--- src/rtl/reg_file_32x64.sv ---
// ID-stage integer register file: 31 x 64-bit storage + hard-wired XZR,
// two combinational read ports with WB write-through, one write port.
module reg_file_32x64 #(
    parameter int DATA_W = 64,
    parameter int ADDR_W = 5,
    parameter int ZR_IDX = 31
) (
    input  logic              CLK,
    input  logic              RESET_N,
    input  logic [ADDR_W-1:0] RA1,
    input  logic [ADDR_W-1:0] RA2,
    output logic [DATA_W-1:0] RD1,
    output logic [DATA_W-1:0] RD2,
    input  logic              RegWrite,
    input  logic [ADDR_W-1:0] WA,
    input  logic [DATA_W-1:0] WD
);

    localparam logic [ADDR_W-1:0] ZR = ADDR_W'(ZR_IDX);

    logic [DATA_W-1:0] regs_q [ZR_IDX];
    logic              wr_en;

    assign wr_en = RegWrite && (WA != ZR);

    always_ff @(posedge CLK or negedge RESET_N) begin
        if (!RESET_N) begin
            for (int i = 0; i < ZR_IDX; i++) begin
                regs_q[i] <= '0;
            end
        end else if (wr_en) begin
            regs_q[WA] <= WD;
        end
    end

    // XZR first, then same-cycle WB data, then storage; reset forces zero.
    function automatic logic [DATA_W-1:0] rd_mux(
        input logic [ADDR_W-1:0] ra,
        input logic              rst_n,
        input logic              we,
        input logic [ADDR_W-1:0] wa,
        input logic [DATA_W-1:0] wd,
        input logic [DATA_W-1:0] stored
    );
        logic [DATA_W-1:0] r;
        r = '0;
        if (!rst_n || ra == ZR) begin
            r = '0;
        end else if (we && wa == ra) begin
            r = wd;
        end else begin
            r = stored;
        end
        return r;
    endfunction

    logic [DATA_W-1:0] st1, st2;

    always_comb begin
        st1 = '0;
        st2 = '0;
        if (RA1 != ZR) st1 = regs_q[RA1];
        if (RA2 != ZR) st2 = regs_q[RA2];
    end

    assign RD1 = rd_mux(RA1, RESET_N, wr_en, WA, WD, st1);
    assign RD2 = rd_mux(RA2, RESET_N, wr_en, WA, WD, st2);

endmodule

--- config.mk ---
export PLATFORM = ihp-sg13g2
export DESIGN_NAME = reg_file_32x64
export DESIGN_NICKNAME = d
export VERILOG_FILES = /design/src/rtl/reg_file_32x64.sv
export SDC_FILE = /design/constraint.sdc
export NUM_CORES = 2
export LEC_CHECK = 0
export BUFFER_PORTS_ARGS = -buffer_cell sg13g2_buf_2
export CAP_MARGIN = 15
export CORE_MARGIN = 25
export CORE_UTILIZATION = 30
export DETAILED_ROUTE_END_ITERATION = 10
export SYNTH_ARGS = -nofsm -noshare
export SYNTH_HDL_FRONTEND = slang
export SYNTH_SLANG_ARGS = --single-unit
--- constraint.sdc ---
create_clock -name CLK -period 1.51 [get_ports CLK]
set_input_delay 0.0755 -clock CLK [delete_from_list [all_inputs] [get_ports CLK]]
set_output_delay 0.0755 -clock CLK [all_outputs]
set_load 0.05 [all_outputs]
# ---- Word level (Yosys, flattened, before mapping)
# Cells that the tools add are included.
dict set report totals {
  regBits 1984
  inputBits 82
  output_inout_bits 128
}
dict set report classes {
  order_cmp 4
  eq_ne 7
  mux 15
  bitwise_logic 3
  n_reduce_logical 7
}
# cell n
set op_table {}
lappend op_table {{$bwmux 1984} 1}
lappend op_table {{$mux 64} 11}
lappend op_table {{$bmux 64 s5} 2}
lappend op_table {{$demux 64 s5} 1}
lappend op_table {{$ge 6x6->1 const B} 3}
lappend op_table {{$not 5->6} 3}
lappend op_table {{$ne 5x5->1 const B} 3}
lappend op_table {{$eq 5x5->1} 2}
lappend op_table {{$eq 5x5->1 const B} 2}
lappend op_table {{$lt 6x1->1 const B} 1}
lappend op_table {{$logic_and 1x1->1} 4}
lappend op_table {{$logic_or 1x1->1} 2}
lappend op_table {{$logic_not 1->1} 1}

# ---- Longest topological paths before layout
dict set report depth {
  word_depth 7
  ltp_mapped 12
}

# ---- Least setup slack after synthesis
# OpenSTA, ideal clock, no wires.
dict set report synth_timing {
  kind {input port to output port}
  from {in WA[1]}
  to {out RD2[16]}
  t_arrival_ns 1.371
  path_slack_ns 0.064
  path_stages 11
  n_path_buf 5
  path_cell_list {buf_8 nand2_2 buf_8 o21ai_1 buf_4 or4_1 buf_4 buf_4 o21ai_1 a221oi_1 nor3_1}
}
dict set report synth_between {
  elab_chain_cells 5
}
# item line
set synth_lines {}
lappend synth_lines {{start, declared} 15} ;# input logic [ADDR_W-1:0] WA,
lappend synth_lines {{$ne 5x5->1} 24} ;# assign wr_en = RegWrite && (WA != ZR);
lappend synth_lines {{$logic_and 1x1->1} 24}
lappend synth_lines {{$logic_and 1x1->1 *} 49} ;# end else if (we && wa == ra) begin
lappend synth_lines {{$mux 64 *} 49}
lappend synth_lines {{$mux 64 *} 47} ;# if (!rst_n || ra == ZR) begin
lappend synth_lines {{end, declared} 13} ;# output logic [DATA_W-1:0] RD2,
# Mark *: on every way between the ends. The rest lies on a longest branch, timed or not.

# ---- Worst setup path in the final report
dict set report layout_timing {
  from {reg regs_q[684] (netlist bit)}
  to {out RD2[44]}
}
dict set report layout_between {
  elab_chain_cells 6
}
# item line
set layout_lines {}
lappend layout_lines {{start, declared} 21} ;# logic [DATA_W-1:0] regs_q [ZR_IDX];
lappend layout_lines {{start signal, assigned by index} 29} ;# regs_q[i] <= '0;
lappend layout_lines {{start signal, assigned by index} 32} ;# regs_q[WA] <= WD;
lappend layout_lines {{$bmux 64 s5} 63} ;# if (RA2 != ZR) st2 = regs_q[RA2];
lappend layout_lines {{$mux 64 (not written as such) (2 in a row)} 63}
lappend layout_lines {{$mux 64} 63}
lappend layout_lines {{$mux 64} 49}
lappend layout_lines {{$mux 64} 47}
# No other way between the ends. The select of a mux whose other input is x is not followed.

==> impl_metrics.py <==
metrics = {
    "clock_network": {
        "cts-root-buf": "buf_16",
        "cts.sinks": 1984,
        "htree_num_levels": 6,
        "max-clock-path-buffers": 4,
        "insertion_delay_ns": 0.45,
        "cts_tree": "built",
        "clk_pin_slew_ns": 0.03,
        "numCtsBuffers": 322,
    },
    "synth": {
        "ys_warn_count": 1,
        "ys_types": 36,
        "synth_area_um2": 201000,
        "synth-seq-cells": 1984,
        "syn_avg_cell_area_um2": 25.5,
        "netlist_instances": 7860,
        "ys_seq_area_frac": 0.484,
        "syn_nets": 7942,
    },
    "drt": {
        "drc": 0,
        "vias_per_cell": 7.99,
        "wirelength_um": 583000,
        "ant_nets": 0,
        "vias": 81430,
        "wl_per_cell_um": 57.1,
        "first_iter_violations": 6352,
        "dr.pass1.iters": 5,
    },
    "floorplan": {
        "rows": 216,
        "start_util": 0.301,
        "dieWidth_um": 868,
        "io_pins": 210,
        "die_h_um": 868,
        "dieArea_um2": 754000,
        "core_area_um2": 667000,
        "nWellTaps": 0,
    },
    "global_routing": {
        "grt_pass1_vias": 82864,
        "grt-ovfl-total": 0,
        "grt_max_degree": 9,
        "grt_pass1_wl_um": 801000,
        "grtUsageTotal": 0.0949,
        "antenna_found_initial": 12,
    },
    "sta": {
        "drv_fanout": 0,
        "fmax_mhz": 535,
        "finalCriticalPeriod_ns": 1.87,
        "skew_ns": 0,
        "hold_viol": 0,
        "setup_violations": 124,
        "slew_headroom": 0.815,
        "rsz0062_at_grt": "yes",
        "fin_ws_ns": -0.359,
        "hold_slack_ns": 0.179,
        "worst_pin_slew_ns": 0.464,
        "drv_slew": 0,
        "final.period_utilization": 1.24,
    },
    "layout": {
        "fillers": 38685,
        "drive_gt1_frac": 0.291,
        "register_area_um2": 98400,
        "syn_to_final_growth_pct": 25.2,
        "top_regs": "regs_q (1984)",
        "nNetsFinal": 10264,
        "multiInputGateArea_um2": 91900,
        "largest_reg_flops": 1984,
        "top_register": "regs_q",
    },
    "setup_path": {
        "path_cells": "mux4_1, mux2_1, nand2b_1, nand3_1, a21oi_2, a221oi_1, buf_8, buf_16",
        "cp_top_family": "compound AO/OA/AOI/OAI gates",
        "reg2reg_slack_ns": -0.30,
        "end_kind": "primary output",
        "crit_arrival_ns": 1.79,
        "crit_type": "flop to primary output",
        "critPathMaxStageDelay_ns": 0.35,
        "r2r_start": "regs_q[1574]",
        "reg2regPathDepth": 22,
        "setup.worst_path.start": "regs_q[684]",
        "critical_path_required_ns": 1.43,
        "cp-start-kind": "flop",
        "cp.buffers_inverters": 2,
        "cp_slowest_cell": "a221oi_1",
        "r2r_end": "regs_q[1574]",
        "critPathMaxFanout": 2,
    },
    "pwr": {
        "p_leak_nw": 28600,
        "power_w": 0.165,
        "power_density_nw_per_um2": 658,
        "ir_worst_vdd_uv": 18600,
    },
    "worst_hold_path": {
        "hold_path_end": "regs_q[1939]",
        "hold_depth": 3,
        "hp-class": "input pin to flop",
        "min_from": "WD[19]",
    },
    "flow_run": {
        "cap_violations": 0,
    },
    "status": {
        "violations": "setup timing",
        "status": "finished, violations left",
    },
    "placed_design": {
        "port_buffers": 209,
        "dp_hpwl_um": 443000,
        "place_congestion": 0.501,
    },
}
worst reg2reg max path: stages, from the launching register on:
cell and delay (ns):
dfrbpq_2 0.19, buf_1 0.07, buf_1 0.06, buf_1 0.07
buf_1 0.07, buf_1 0.07, buf_1 0.07, buf_1 0.06
buf_1 0.07, buf_1 0.07, buf_1 0.06, buf_1 0.06
buf_1 0.07, buf_1 0.07, buf_1 0.07, buf_1 0.07
buf_1 0.06, buf_1 0.06, buf_1 0.06, buf_1 0.07
buf_1 0.06, buf_1 0.07, mux2_1 0.09
stage by stage:
step	area, µm²	instances	utilization	setup WS [ns]	setup TNS [ns]
2_1_floorplan	201000	7860	-	0.0639	0
3_3_place_gp	226000	9453	0.338	-0.874	-254.47
3_5_place_dp	226000	9466	0.338	-0.869	-278.83
4_1_cts	249000	10066	0.373	-0.556	-29.80
5_1_grt	251000	10189	0.377	-0.639	-42.25
6_report	251000	10193	0.377	-0.359	-17.89
what timing repair did:
item / CTS / global route
pin swaps: 372 / 269
hold buffers: 64 / 0
gates resized for setup: 1113 / 379
setup endpoints to repair: 128 / 128
setup buffers: 221 / 138
hold endpoints to repair: 778 / 0
logic make-up (layout without fill, tap and decap cells):
| logic type | count (synthesis) | after routing | share of synthesized area |
|---|---|---|---|
| muxes | 3100 | 3100 | 0.369 |
| DFF | 1984 | 1984 | 0.484 |
| buffers and inverters | 990 | 3319 | 0.0643 |
| and+or+nand+nor | 923 | 923 | 0.0384 |
| AOI/OAI and AO/OA | 853 | 853 | 0.0439 |
| xor gates and xnor gates | 10 | 10 | 0.000723 |
| other | 0 | 4 | 0 |
cells in the mapped netlist:
cell	n	area [µm²]
and3_1	6	76.2
and2_1	167	1520
a22oi_1	200	2170
buf_16	13	590
dfrbpq_1	1984	97200
mux4_1	889	33900
nor4_1	4	43.5
a21o_1	60	762
buf_8	177	4170
buf_1	292	2120
nor3_2	3	49.0
or3_1	1	12.7
nand3_1	102	925
nor4_2	2	43.5
xor2_1	7	102
nand2_2	6	65.3
nand2_1	230	1670
xnor2_1	3	43.5
a221oi_1	93	1350
inv_4	1	10.9
inv_2	2	14.5
nor2_1	224	1630
a21oi_1	257	2330
mux2_1	2211	40100
nor2b_1	14	127
or2_1	24	218
nand2b_1	62	562
nor3_1	44	399
buf_2	213	1930
nand4_1	24	261
inv_1	20	109
nor2_2	6	65.3
or4_1	1	14.5
nand3b_1	3	38.1
o21ai_1	243	2200
buf_4	272	3950
area by class of cell:
| class | count | share of cell area |
|---|---|---|
| antenna | 4 | 0.0000866 |
| clock buffer | 329 | 0.0594 |
| clock inverter | 2 | 0.0000866 |
| inverter | 23 | 0.000570 |
| multi-input combinational | 4886 | 0.366 |
| sequential | 1984 | 0.392 |
| timing repair buffer | 2965 | 0.183 |
layer usage:
| layer | track usage | vias up | wire length (µm) |
|---|---|---|---|
| Metal1 | - | 36977 | - |
| Metal2 | 0.228 | 41233 | 293000 |
| Metal3 | 0.149 | 3154 | 254000 |
| Metal4 | 0.0100 | 66 | 35300 |
| Metal5 | 0.000128 | - | 622 |
where the power goes:
group	internal [W]	switching, W	total [W]
sequential	0.0853	0.00543	0.0907
combinational	0.0156	0.0103	0.0259
clock	0.0317	0.0170	0.0488
worst max-delay path by stage:
stage	slack [ns]	depth (start not counted)	end
2_1_floorplan	0.06	11	RD2[16]
3_3_place_gp	-0.87	11	RD2[3]
3_5_place_dp	-0.87	13	RD1[23]
4_1_cts	-0.56	8	RD2[44]
5_1_grt	-0.64	8	RD2[54]
6_report	-0.36	8	RD2[44]
placed cells by master, fill, tap and decap left out, drive strengths merged, types with 64 or more instances in the layout:
cell	instances
a21oi	257
a221oi	93
a22oi	200
and2	167
buf	3230
dfrbpq	1984
dlygate4sd3	64
mux2	2211
mux4	889
nand2	236
nand3	102
nor2	230
o21ai	243
(Power assumes the default switching activity.)
